--- src/rtl/uart_rx_if.sv ---
// Receive-side bundle of uart_rx: serial line in, byte/strobe/status out.
// slave is the receiver's view; master is the view of whoever drives rx and consumes bytes.
interface uart_rx_if;
    logic       rx;
    logic [7:0] rx_data;
    logic       rx_valid;
    logic       rx_busy;
    logic       frame_err;
    logic       parity_err;

    modport slave (
        input  rx,
        output rx_data,
        output rx_valid,
        output rx_busy,
        output frame_err,
        output parity_err
    );

    modport master (
        output rx,
        input  rx_data,
        input  rx_valid,
        input  rx_busy,
        input  frame_err,
        input  parity_err
    );
endinterface

--- src/rtl/uart_rx.sv ---
// 8N1 UART receiver: synchronizes rx, samples mid-bit, reassembles LSB-first, flags framing errors.
// Define UART_RX_PARITY_EN to insert an even-parity bit between the data bits and the stop bit.
module uart_rx #(
    parameter int unsigned CLKS_PER_BIT = 16,
    parameter int unsigned SYNC_STAGES  = 2
) (
    input  logic       clk,
    input  logic       rst,
    uart_rx_if.slave   bus
);

    localparam int unsigned HALF  = CLKS_PER_BIT / 2;
    localparam int unsigned CNT_W = $clog2(CLKS_PER_BIT);
    localparam logic [CNT_W-1:0] CNT_LAST = CNT_W'(CLKS_PER_BIT - 1);
    localparam logic [CNT_W-1:0] CNT_MID  = CNT_W'(HALF - 1);

    typedef enum logic [2:0] {
        S_IDLE,
        S_START,
        S_DATA,
`ifdef UART_RX_PARITY_EN
        S_PARITY,
`endif
        S_STOP,
        S_WAIT_IDLE
    } state_t;

    state_t                 state_q,     state_d;
    logic [CNT_W-1:0]       cnt_q,       cnt_d;
    logic [2:0]             bidx_q,      bidx_d;
    logic [7:0]             shift_q,     shift_d;
    logic [SYNC_STAGES-1:0] sync_q,      sync_d;
    logic [7:0]             rx_data_q,   rx_data_d;
    logic                   rx_valid_q,  rx_valid_d;
    logic                   frame_err_q, frame_err_d;
`ifdef UART_RX_PARITY_EN
    logic                   par_bad_q,    par_bad_d;
    logic                   parity_err_q, parity_err_d;
`endif

    logic             rx_s;
    logic             cnt_last;
    logic [CNT_W-1:0] cnt_inc;

    assign rx_s     = sync_q[SYNC_STAGES-1];
    assign cnt_last = (cnt_q == CNT_LAST);
    assign cnt_inc  = cnt_q + CNT_W'(1);

    // Next-state and output logic
    always_comb begin
        state_d     = state_q;
        cnt_d       = cnt_q;
        bidx_d      = bidx_q;
        shift_d     = shift_q;
        sync_d      = {sync_q[SYNC_STAGES-2:0], bus.rx};
        rx_data_d   = rx_data_q;
        rx_valid_d  = 1'b0;
        frame_err_d = 1'b0;
`ifdef UART_RX_PARITY_EN
        par_bad_d    = par_bad_q;
        parity_err_d = 1'b0;
`endif

        case (state_q)
            S_IDLE: begin
                if (!rx_s) begin
                    state_d = S_START;
                    cnt_d   = '0;
                end
            end

            // Re-check the line half a bit in; a short low pulse is rejected
            S_START: begin
                if (cnt_q == CNT_MID) begin
                    cnt_d   = '0;
                    bidx_d  = '0;
                    state_d = rx_s ? S_IDLE : S_DATA;
                end else begin
                    cnt_d = cnt_inc;
                end
            end

            S_DATA: begin
                if (cnt_last) begin
                    shift_d = {rx_s, shift_q[7:1]};
                    cnt_d   = '0;
                    if (bidx_q == 3'd7) begin
`ifdef UART_RX_PARITY_EN
                        state_d = S_PARITY;
`else
                        state_d = S_STOP;
`endif
                    end else begin
                        bidx_d = bidx_q + 3'd1;
                    end
                end else begin
                    cnt_d = cnt_inc;
                end
            end

`ifdef UART_RX_PARITY_EN
            S_PARITY: begin
                if (cnt_last) begin
                    par_bad_d = rx_s ^ (^shift_q);
                    cnt_d     = '0;
                    state_d   = S_STOP;
                end else begin
                    cnt_d = cnt_inc;
                end
            end
`endif

            // Decision is made mid-stop-bit so a following start edge is not missed
            S_STOP: begin
                if (cnt_last) begin
                    cnt_d = '0;
`ifdef UART_RX_PARITY_EN
                    parity_err_d = par_bad_q;
`endif
                    if (rx_s) begin
                        state_d = S_IDLE;
`ifdef UART_RX_PARITY_EN
                        if (!par_bad_q) begin
                            rx_data_d  = shift_q;
                            rx_valid_d = 1'b1;
                        end
`else
                        rx_data_d  = shift_q;
                        rx_valid_d = 1'b1;
`endif
                    end else begin
                        frame_err_d = 1'b1;
                        state_d     = S_WAIT_IDLE;
                    end
                end else begin
                    cnt_d = cnt_inc;
                end
            end

            // A held-low line (break) must return high before a new start is accepted
            S_WAIT_IDLE: begin
                if (rx_s) begin
                    state_d = S_IDLE;
                end
            end

            default: begin
                state_d = S_IDLE;
                cnt_d   = '0;
            end
        endcase
    end

    always_ff @(posedge clk) begin
        if (!rst) begin
            state_q     <= S_IDLE;
            cnt_q       <= '0;
            bidx_q      <= '0;
            shift_q     <= '0;
            sync_q      <= '1;
            rx_data_q   <= '0;
            rx_valid_q  <= 1'b0;
            frame_err_q <= 1'b0;
`ifdef UART_RX_PARITY_EN
            par_bad_q    <= 1'b0;
            parity_err_q <= 1'b0;
`endif
        end else begin
            state_q     <= state_d;
            cnt_q       <= cnt_d;
            bidx_q      <= bidx_d;
            shift_q     <= shift_d;
            sync_q      <= sync_d;
            rx_data_q   <= rx_data_d;
            rx_valid_q  <= rx_valid_d;
            frame_err_q <= frame_err_d;
`ifdef UART_RX_PARITY_EN
            par_bad_q    <= par_bad_d;
            parity_err_q <= parity_err_d;
`endif
        end
    end

    assign bus.rx_data   = rx_data_q;
    assign bus.rx_valid  = rx_valid_q;
    assign bus.frame_err = frame_err_q;
    assign bus.rx_busy   = (state_q != S_IDLE);
`ifdef UART_RX_PARITY_EN
    assign bus.parity_err = parity_err_q;
`else
    assign bus.parity_err = 1'b0;
`endif

endmodule
--- src/flat_wrapper.sv ---
// flat-port wrapper written by rule: the top's interface ports become plain ports
module uart_rx_flat 
#(
    parameter int unsigned CLKS_PER_BIT = 16,
    parameter int unsigned SYNC_STAGES  = 2
)
  (clk, rst, bus_rx, bus_rx_data, bus_rx_valid, bus_rx_busy, bus_frame_err, bus_parity_err);
  uart_rx_if bus_i ();
  input  logic clk;
  input  logic rst;
  input wire logic [$bits(bus_i.rx)-1:0] bus_rx;
  output wire logic [$bits(bus_i.rx_data)-1:0] bus_rx_data;
  output wire logic [$bits(bus_i.rx_valid)-1:0] bus_rx_valid;
  output wire logic [$bits(bus_i.rx_busy)-1:0] bus_rx_busy;
  output wire logic [$bits(bus_i.frame_err)-1:0] bus_frame_err;
  output wire logic [$bits(bus_i.parity_err)-1:0] bus_parity_err;
  assign bus_i.rx = bus_rx;
  assign bus_rx_data = bus_i.rx_data;
  assign bus_rx_valid = bus_i.rx_valid;
  assign bus_rx_busy = bus_i.rx_busy;
  assign bus_frame_err = bus_i.frame_err;
  assign bus_parity_err = bus_i.parity_err;
  uart_rx #(.CLKS_PER_BIT(CLKS_PER_BIT), .SYNC_STAGES(SYNC_STAGES)) u_core (.clk(clk), .rst(rst), .bus(bus_i));
endmodule
--- config.mk ---
export PLATFORM = ihp-sg13g2
export DESIGN_NAME = uart_rx_flat
export DESIGN_NICKNAME = d
export VERILOG_FILES = /design/src/rtl/uart_rx_if.sv /design/src/rtl/uart_rx.sv /design/src/flat_wrapper.sv
export SDC_FILE = /design/constraint.sdc
export NUM_CORES = 1
export LEC_CHECK = 0
export BUFFER_PORTS_ARGS = -buffer_cell sg13g2_buf_2
export CAP_MARGIN = 20
export CORE_MARGIN = 18
export CORE_UTILIZATION = 45
export CTS_BUF_LIST = sg13g2_buf_8
export DETAILED_ROUTE_END_ITERATION = 12
export PLACE_DENSITY = 0.73
export SYNTH_ARGS = -nofsm -noshare
export SYNTH_HDL_FRONTEND = slang
export SYNTH_SLANG_ARGS = --single-unit
--- constraint.sdc ---
create_clock -name clk -period 3.5 [get_ports clk]
set_input_delay 0.525 -clock clk [delete_from_list [all_inputs] [get_ports clk]]
set_output_delay 0.525 -clock clk [all_outputs]
set_load 0.01 [all_outputs]
==> metrics.yaml, run 1 <==
antenna_found_initial: 0
regToRegStartpoint: "u_core.cnt_q[0]$_SDFFE_PN0P_"
outcome: "completed"
reg2reg_slack_ns: 2.10
multi_input_area_um2: 1060
final_util_pct: 55.35
cp-start-kind: "register"
insertion_delay_ns: 0.16
overflow: 0
whs_endpoint: "u_core.sync_q[1]$_SDFF_PN1_"
detailed_place_hpwl_um: 2969
start_util_pct: 46.13
r2r-end: "u_core.bus.rx_data[2]$_SDFFE_PN0P_"
worst_path_largest_cell_delay_ns: 0.27
clk_path_buf_depth: 2
cp_slowest_cell: "nor2_1"
route.detailed.drc: 0
fillers: 326
synthToLayoutAreaGrowth_pct: 19.97
fin_crit_ns: 1.395
crit_buf_inv: 1
seq_area_um2: 1470
core_um2: 5770
die_h_um: 112.9
num_rows: 20
worst_slew_pin_slew_ns: 0.3136
min_period_over_period_pct: 39.86
nWellTaps: 0
stdcell_count: 215
crit_family: "simple AND/OR/NAND/NOR gates"
cts_setup_buffers: 0
wire_per_inst_um: 18.27
hold_viol: 0
cts_hold_buffers: 0
fp.dieArea_um2: 12750
synth_cell_type_count: 29
fmax_ghz: 0.7168
maxCapViolCount: 0
path_cells: "nor2_1 > nand2_1 > buf_2"
yosysWarnings: 1
busiest_layer: "Metal2"
nets: 218
clk_pin_slew_worst_paths_ns: 0.02
gr-usage-metal4_pct: 0
min_path_type: "reg2reg"
tritoncts: "built"
critPathKind: "reg2out"
grtUsagemetal3_pct: 8.115
maxSlewHeadroom_pct: 87.49
synth-seq-cells: 30
h-tree-depth: 3
ys.flop_type: "dfrbpq_1"
grt_pass1_vias: 1203
setup_viol: 0
min_from: "u_core.sync_q[0]$_SDFF_PN1_"
drv_fanout: 0
grt_pass1_wl_um: 6739
vias_per_cell: 5.251
syn_area_per_cell_um2: 16.64
ios: 15
drv_slew: 0
power_leakage_nw: 174.7
dp.cells: 204
die_w_um: 112.9
drtAntennaViolNets: 0
endpoint_kind: "output pin"
min_path_cells: 1
timing.setup.tns_ns: 0
cts_inserted_buffers: 9
portBuffers: 13
cts_resized: 0
reg2reg_depth: 6
layout_common_cells: "dfrbpq_1, tiehi, nand2_1, a21oi_1, nand2b_1"
drive_gt1_share_pct: 11.63
rsz0062_at_grt: "no"
ir_drop_mv: 1.086
grt_max_degree: 9
cts.sinks: 30
use_metal2_pct: 11.94
first_pass_iters: 4
path_depth: 3
skew_ns: 0.002758
ctsRootBufferMaster: "buf_8"
routed_wl_um: 3927
synthesis.area_um2: 2662
critical_path_arrival_ns: 0.87
n_antenna_cell: 0
required_ns: 2.97
via_count: 1129
ys_seq_area_share_pct: 55.22
powerDensity_nw_per_um2: 240.1
dr.first_iter.drc_count: 47
synth_cells: 160
grt_usage_pct: 4.902
gp_congestion: 0.4552
crit_fanout: 8
flip-flops by register name (all words and copies together) (netlist names):
register and cells:
u_core.bus.rx_valid 1, u_core.bidx_q 3, u_core.shift_q 8, u_core.state_q 3, u_core.bus.frame_err 1, u_core.sync_q 2
u_core.cnt_q 4, u_core.bus.rx_data 8
worst max path at each step:
stage	slack [ns]	to	from
floorplan	2.35	u_core.bus.rx_data[1]$_SDFFE_PN0P_	u_core.cnt_q[0]$_SDFFE_PN0P_
global placement	2.16	u_core.bus.rx_data[7]$_SDFFE_PN0P_	u_core.cnt_q[0]$_SDFFE_PN0P_
detailed placement	2.12	u_core.bus.rx_data[2]$_SDFFE_PN0P_	u_core.cnt_q[0]$_SDFFE_PN0P_
CTS	2.10	u_core.bus.rx_data[2]$_SDFFE_PN0P_	u_core.cnt_q[0]$_SDFFE_PN0P_
finish	2.10	bus_rx_busy	u_core.state_q[1]$_SDFFE_PN0P_
global route	1.92	u_core.bus.rx_data[3]$_SDFFE_PN0P_	u_core.cnt_q[0]$_SDFFE_PN0P_
metrics by stage:
| step | hold slack (ns) | total power [mW] | instance area (um2) | worst slack [ns] |
|---|---|---|---|---|
| 2_1_floorplan | 0.2517 | 0.4812 | 2872 | 2.346 |
| 3_3_place_gp | 0.2556 | 0.4853 | 2970 | 2.156 |
| 3_5_place_dp | 0.2586 | 0.4853 | 2970 | 2.116 |
| 4_1_cts | 0.2674 | 0.7740 | 3193 | 2.102 |
| 5_1_grt | 0.2734 | 0.7930 | 3193 | 1.923 |
| 6_report | 0.2643 | 0.7668 | 3193 | 2.105 |
final cells by class:
type	instances	area share, %
flip-flops and latches	30	46.02
multi-input cells	115	33.18
tie cells	31	7.045
clock buffers	9	6.648
repair buffers	22	5.739
inverters	6	1.023
clock inverters	2	0.3409
cell usage after synthesis (2+ instances only):
cell type   n  share of area, %
and2_1      2              0.68
nor3_1      9               3.1
nor2_1     10               2.7
a21oi_1    24               8.2
nand2_1    24               6.5
o21ai_1     3               1.0
nand2b_1   24               8.2
nand3_1     2              0.68
inv_1       6               1.2
buf_8       2               1.8
dfrbpq_1   30                55
a22oi_1     3               1.2
a221oi_1    2               1.1
buf_1       4               1.1
report_power, final:
part / total, mW / switching (mW) / internal [mW]
clock: 0.284 / 0.0946 / 0.190
combinational: 0.0154 / 0.0112 / 0.00420
sequential: 0.467 / 0.00161 / 0.465
layer usage:
layer | share of wire, % | routed length [um] | vias up
Metal1 | - | - | 640
Metal2 | 52 | 2034 | 479
Metal3 | 47 | 1830 | 10
Metal4 | 1.6 | 62 | 0
Metal5 | 0 | 0 | -
cells by family after synthesis:
| family | share of synthesized area (%) |
|---|---|
| compound gates | 11.99 |
| flops | 55.22 |
| buf+inv | 4.431 |
| other cells | 0.5454 |
| mux | 0.6817 |
| simple gates | 26.04 |
| xor+xnor | 1.091 |
worst register-to-register path: cells and delay by family (launching register included):
family | cells | stage delay, ns
buffers and inverters | 2 | 0.35
DFF | 1 | 0.24
AOI/OAI and AO/OA | 1 | 0.06
and+or+nand+nor | 3 | 0.61
(Power assumes the default switching activity.)
==> inputs of run 2 (changes only) <==
Settings changed: PLACE_DENSITY 0.73 to 0.76.
Clock period 3.5 ns to 1.2 ns, I/O delays scaled along.
==> run 2 against run 1 <==
Via count up 3.4%. Utilization is 1.2 points higher. Critical path depth grew 2. Die area unchanged. Clock power grew to 2.9 times the previous value. Combinational power grew to 3.1 times the previous value. Flip-flop and latch count did not move. Final area grew 2.2%.
==> metrics.yaml, run 2 (synthesis results as in run 1) <==
ir_drop_mv: 9.788
overflow: 0
grt_pass1_vias: 1192
route.detailed.drc: 0
worst_slew_pin_slew_ns: 0.2070
cts_setup_buffers: 0
n_antenna_cell: 0
path_cells: "nand4_1 > nor4_2 > buf_1 > nand2b_1 > a21oi_1"
drv_fanout: 0
cp_slowest_cell: "nand4_1"
layout_common_cells: "dfrbpq_1, tiehi, nand2_1, a21oi_1, nand2b_1"
hold_viol: 0
cts_hold_buffers: 0
maxCapViolCount: 0
crit_buf_inv: 1
required_ns: 1.24
worst_path_largest_cell_delay_ns: 0.21
post-place-ws_ns: 0.1632
endpoint_kind: "register"
critical_path_arrival_ns: 1.08
dr.first_iter.drc_count: 26
via_count: 1167
outcome: "completed"
fmax_ghz: 0.9642
skew_ns: 0.001458
timing.setup.tns_ns: 0
h-tree-depth: 3
cts_resized: 0
grt_usage_pct: 4.762
fin_crit_ns: 1.037
min_period_over_period_pct: 86.43
antenna_found_initial: 0
synthToLayoutAreaGrowth_pct: 22.56
routed_wl_um: 3904
power_mw: 2.240
cts.sinks: 30
drtAntennaViolNets: 0
crit_family: "simple AND/OR/NAND/NOR gates"
die_h_um: 112.9
setup_viol: 0
internal-power_mw: 1.924
tritoncts: "built"
grt_pass1_wl_um: 6379
share_comb_of_total_power_pct: 2.2
clk_path_buf_depth: 2
pwr-share-seq_pct: 60.7
rsz0062_at_grt: "no"
powerDensity_nw_per_um2: 686.5
cp-start-kind: "register"
vias_per_cell: 5.210
fp.dieArea_um2: 12750
maxSlewHeadroom_pct: 91.75
power.share.clock_pct: 37.1
detailed_place_hpwl_um: 2981
ios: 15
nets: 227
crit_fanout: 7
portBuffers: 13
timing.hold.ws_ns: 0.1735
ctsRootBufferMaster: "buf_8"
setup_ws_ns: 0.1629
critPathKind: "reg2reg"
min_path_type: "in2reg"
drv_slew: 0
die_w_um: 112.9
wire_per_inst_um: 17.43
grt_max_degree: 9
drive_gt1_share_pct: 12.05
nWellTaps: 0
start_util_pct: 46.13
gp_congestion: 0.4649
p_sw_mw: 0.3157
clk_pin_slew_worst_paths_ns: 0.02
num_rows: 20
wl_metal2_um: 2095
wl_metal3_um: 1807
cts_inserted_buffers: 9
core_um2: 5770
power_leakage_nw: 172.3
wl_metal4_um: 2
insertion_delay_ns: 0.17
p_sw_share_pct: 14.10
first_pass_iters: 2
-- run 2: metal layers --
layer | vias to the layer above | global-route usage, % | part of all wire (%)
Metal5 | - | 0 | 0
Metal4 | 0 | 0 | 0.051
Metal3 | 2 | 8.000 | 46
Metal2 | 504 | 11.44 | 54
Metal1 | 661 | - | -
-- run 2: through the flow --
stage               cell area, um2  instances  util [%]
floorplan                     2872        189         -
global placement              3039        213     52.67
detailed placement            3039        213     52.67
CTS                           3262        224     56.54
global route                  3262        224     56.54
finish                        3262        224     56.54
-- run 2: final timing paths --
kind / start / to / slack (ns) / depth (start not counted)
setup / recovery: u_core.cnt_q[0]$_SDFFE_PN0P_ / u_core.bus.rx_data[2]$_SDFFE_PN0P_ / 0.16 / 5
hold / removal: bus_rx / u_core.sync_q[0]$_SDFF_PN1_ / 0.17 / 2
setup reg to reg: u_core.cnt_q[0]$_SDFFE_PN0P_ / u_core.bus.rx_data[2]$_SDFFE_PN0P_ / 0.16 / 5
hold reg to reg: u_core.sync_q[0]$_SDFF_PN1_ / u_core.sync_q[1]$_SDFF_PN1_ / 0.27 / 1
-- run 2: area by class of cell --
cell class | count | area (um2)
clock buffers | 9 | 212.3
repair buffers | 31 | 252.2
multi-input cells | 115 | 1060
inverters | 6 | 32.66
flip-flops and latches | 30 | 1470
tie cells | 31 | 225.0
fillers | 314 | 2508
clock inverters | 2 | 10.89
-- run 2: power by group through the flow --
stage / Clock (mW) / Combinational [mW] / Sequential [mW]
after floorplan: 0 / 0.0323 / 1.37
after global placement: 0 / 0.0466 / 1.37
after detailed placement: 0 / 0.0470 / 1.37
after CTS: 0.853 / 0.0471 / 1.36
after global routing: 0.895 / 0.0564 / 1.36
final: 0.831 / 0.0484 / 1.36
==> inputs of run 3 (changes only) <==
Settings changed: REMOVE_ABC_BUFFERS set to 1.
==> run 3 against run 2 <==
Critical path depth stayed put. Largest power group unchanged. Final area is 0.61% lower. Via count is 1.1% lower. Clock power is 0.6% lower. Sequential share of layout area is 0.28 points higher. Sequential power hardly changed. Clock skew is 0.00083 ns higher. Hold slack better by 0.00075 ns. Flip-flop and latch count stayed put. Utilization is 0.35 points lower. Setup slack worse by 0.039 ns.
==> metrics.yaml, run 3 (synthesis results as in run 1) <==
powerDensity_nw_per_um2: 689.0
core_um2: 5770
grt_pass1_wl_um: 6530
ctsRootBufferMaster: "buf_8"
detailed_place_hpwl_um: 2906
stdcell_count: 221
vias_per_cell: 5.222
min_path_cells: 2
clk_path_buf_depth: 2
via_count: 1154
setup_ws_ns: 0.1235
drv_slew: 0
min_path_type: "in2reg"
post-place-ws_ns: 0.1117
routed_wl_um: 3836
first_pass_iters: 4
ir_drop_mv: 7.532
final_util_pct: 56.19
rsz0062_at_grt: "no"
whs_endpoint: "u_core.sync_q[0]$_SDFF_PN1_"
skew_ns: 0.002284
min_period_over_period_pct: 89.71
required_ns: 1.23
nets: 224
setup_viol: 0
nWellTaps: 0
portBuffers: 13
endpoint_kind: "register"
cts_hold_buffers: 0
crit_fanout: 8
regToRegStartpoint: "u_core.cnt_q[1]$_SDFFE_PN0P_"
reg2reg_slack_ns: 0.12
overflow: 0
maxCapViolCount: 0
wire_per_inst_um: 17.36
min_from: "bus_rx"
die_w_um: 112.9
hold_viol: 0
gp_congestion: 0.4493
fmax_ghz: 0.9289
cts_setup_buffers: 0
drtAntennaViolNets: 0
fin_crit_ns: 1.077
drv_fanout: 0
r2r-end: "u_core.bus.rx_data[1]$_SDFFE_PN0P_"
dp.cells: 210
die_h_um: 112.9
grt_usage_pct: 4.688
layout_common_cells: "dfrbpq_1, tiehi, nand2_1, a21oi_1, nand2b_1"
worst_slew_pin_slew_ns: 0.2646
h-tree-depth: 3
clk_pin_slew_worst_paths_ns: 0.02
start_util_pct: 46.13
antenna_found_initial: 0
cts.sinks: 30
grt_pass1_vias: 1221
reg2reg_depth: 5
critPathKind: "reg2reg"
synthToLayoutAreaGrowth_pct: 21.81
route.detailed.drc: 0
outcome: "completed"
cts_inserted_buffers: 9
maxSlewHeadroom_pct: 89.45
tritoncts: "built"
dr.first_iter.drc_count: 47
critical_path_arrival_ns: 1.11
n_antenna_cell: 0
drive_gt1_share_pct: 12.67
cp-start-kind: "register"
power_leakage_nw: 168.5
insertion_delay_ns: 0.16
ios: 15
grt_max_degree: 9
num_rows: 20
fp.dieArea_um2: 12750
## run 3: cell type report
cell class / count / area [um2]
Fill cell: 336 / 2527
Timing Repair Buffer: 28 / 232.2
Inverter: 6 / 32.66
Multi-Input combinational cell: 115 / 1060
Sequential cell: 30 / 1470
Clock buffer: 9 / 212.3
Tie cell: 31 / 225.0
Clock inverter: 2 / 10.89
## run 3: report_power, final
| part | total (mW) | internal [mW] | switching, mW |
|---|---|---|---|
| Clock | 0.826 | 0.553 | 0.273 |
| Combinational | 0.0478 | 0.0129 | 0.0348 |
| Sequential | 1.36 | 1.36 | 0.00280 |
## run 3: worst max-delay path: stages (launching register included)
cell and delay, ns:
dfrbpq_1 0.18, nand4_1 0.16, nor4_2 0.27, buf_2 0.18
nand2_1 0.07, a21oi_1 0.08
## run 3: worst max-delay path by stage
| stage | from | endpoint | slack, ns | cells past startpoint |
|---|---|---|---|---|
| final | u_core.cnt_q[1]$_SDFFE_PN0P_ | u_core.bus.rx_data[1]$_SDFFE_PN0P_ | 0.12 | 5 |
| after global placement | u_core.cnt_q[2]$_SDFFE_PN0P_ | u_core.bus.rx_data[3]$_SDFFE_PN0P_ | 0.14 | 5 |
| after floorplan | u_core.cnt_q[0]$_SDFFE_PN0P_ | u_core.bus.rx_data[0]$_SDFFE_PN0P_ | -0.04 | 4 |
| after CTS | u_core.cnt_q[1]$_SDFFE_PN0P_ | u_core.shift_q[1]$_SDFFE_PN0P_ | 0.1 | 6 |
| after global routing | u_core.cnt_q[2]$_SDFFE_PN0P_ | u_core.bus.rx_data[1]$_SDFFE_PN0P_ | 0.007 | 5 |
| after detailed placement | u_core.cnt_q[2]$_SDFFE_PN0P_ | u_core.bus.rx_data[1]$_SDFFE_PN0P_ | 0.11 | 5 |
## run 3: routing by layer
layer / wire, um / GRT usage, %
Metal2: 2087 / 11.78
Metal3: 1707 / 7.482
Metal4: 41 / 0
Metal5: 0 / 0
## run 3: repair_timing
action                                 4_1_cts  5_1_grt
endpoints found under the hold margin        0        0
setup endpoints to repair                    0        1
gates resized for setup                      0        1
## run 3: through the flow
step / TNS [ns] / area, um2 / total power [mW] / hold slack (ns)
2_1_floorplan: -0.2989 / 2787 / 1.402 / 0.2517
3_3_place_gp: 0 / 3017 / 1.417 / 0.2555
3_5_place_dp: 0 / 3017 / 1.417 / 0.2572
4_1_cts: 0 / 3241 / 2.253 / 0.1687
5_1_grt: 0 / 3242 / 2.306 / 0.1682
6_report: 0 / 3242 / 2.234 / 0.1742
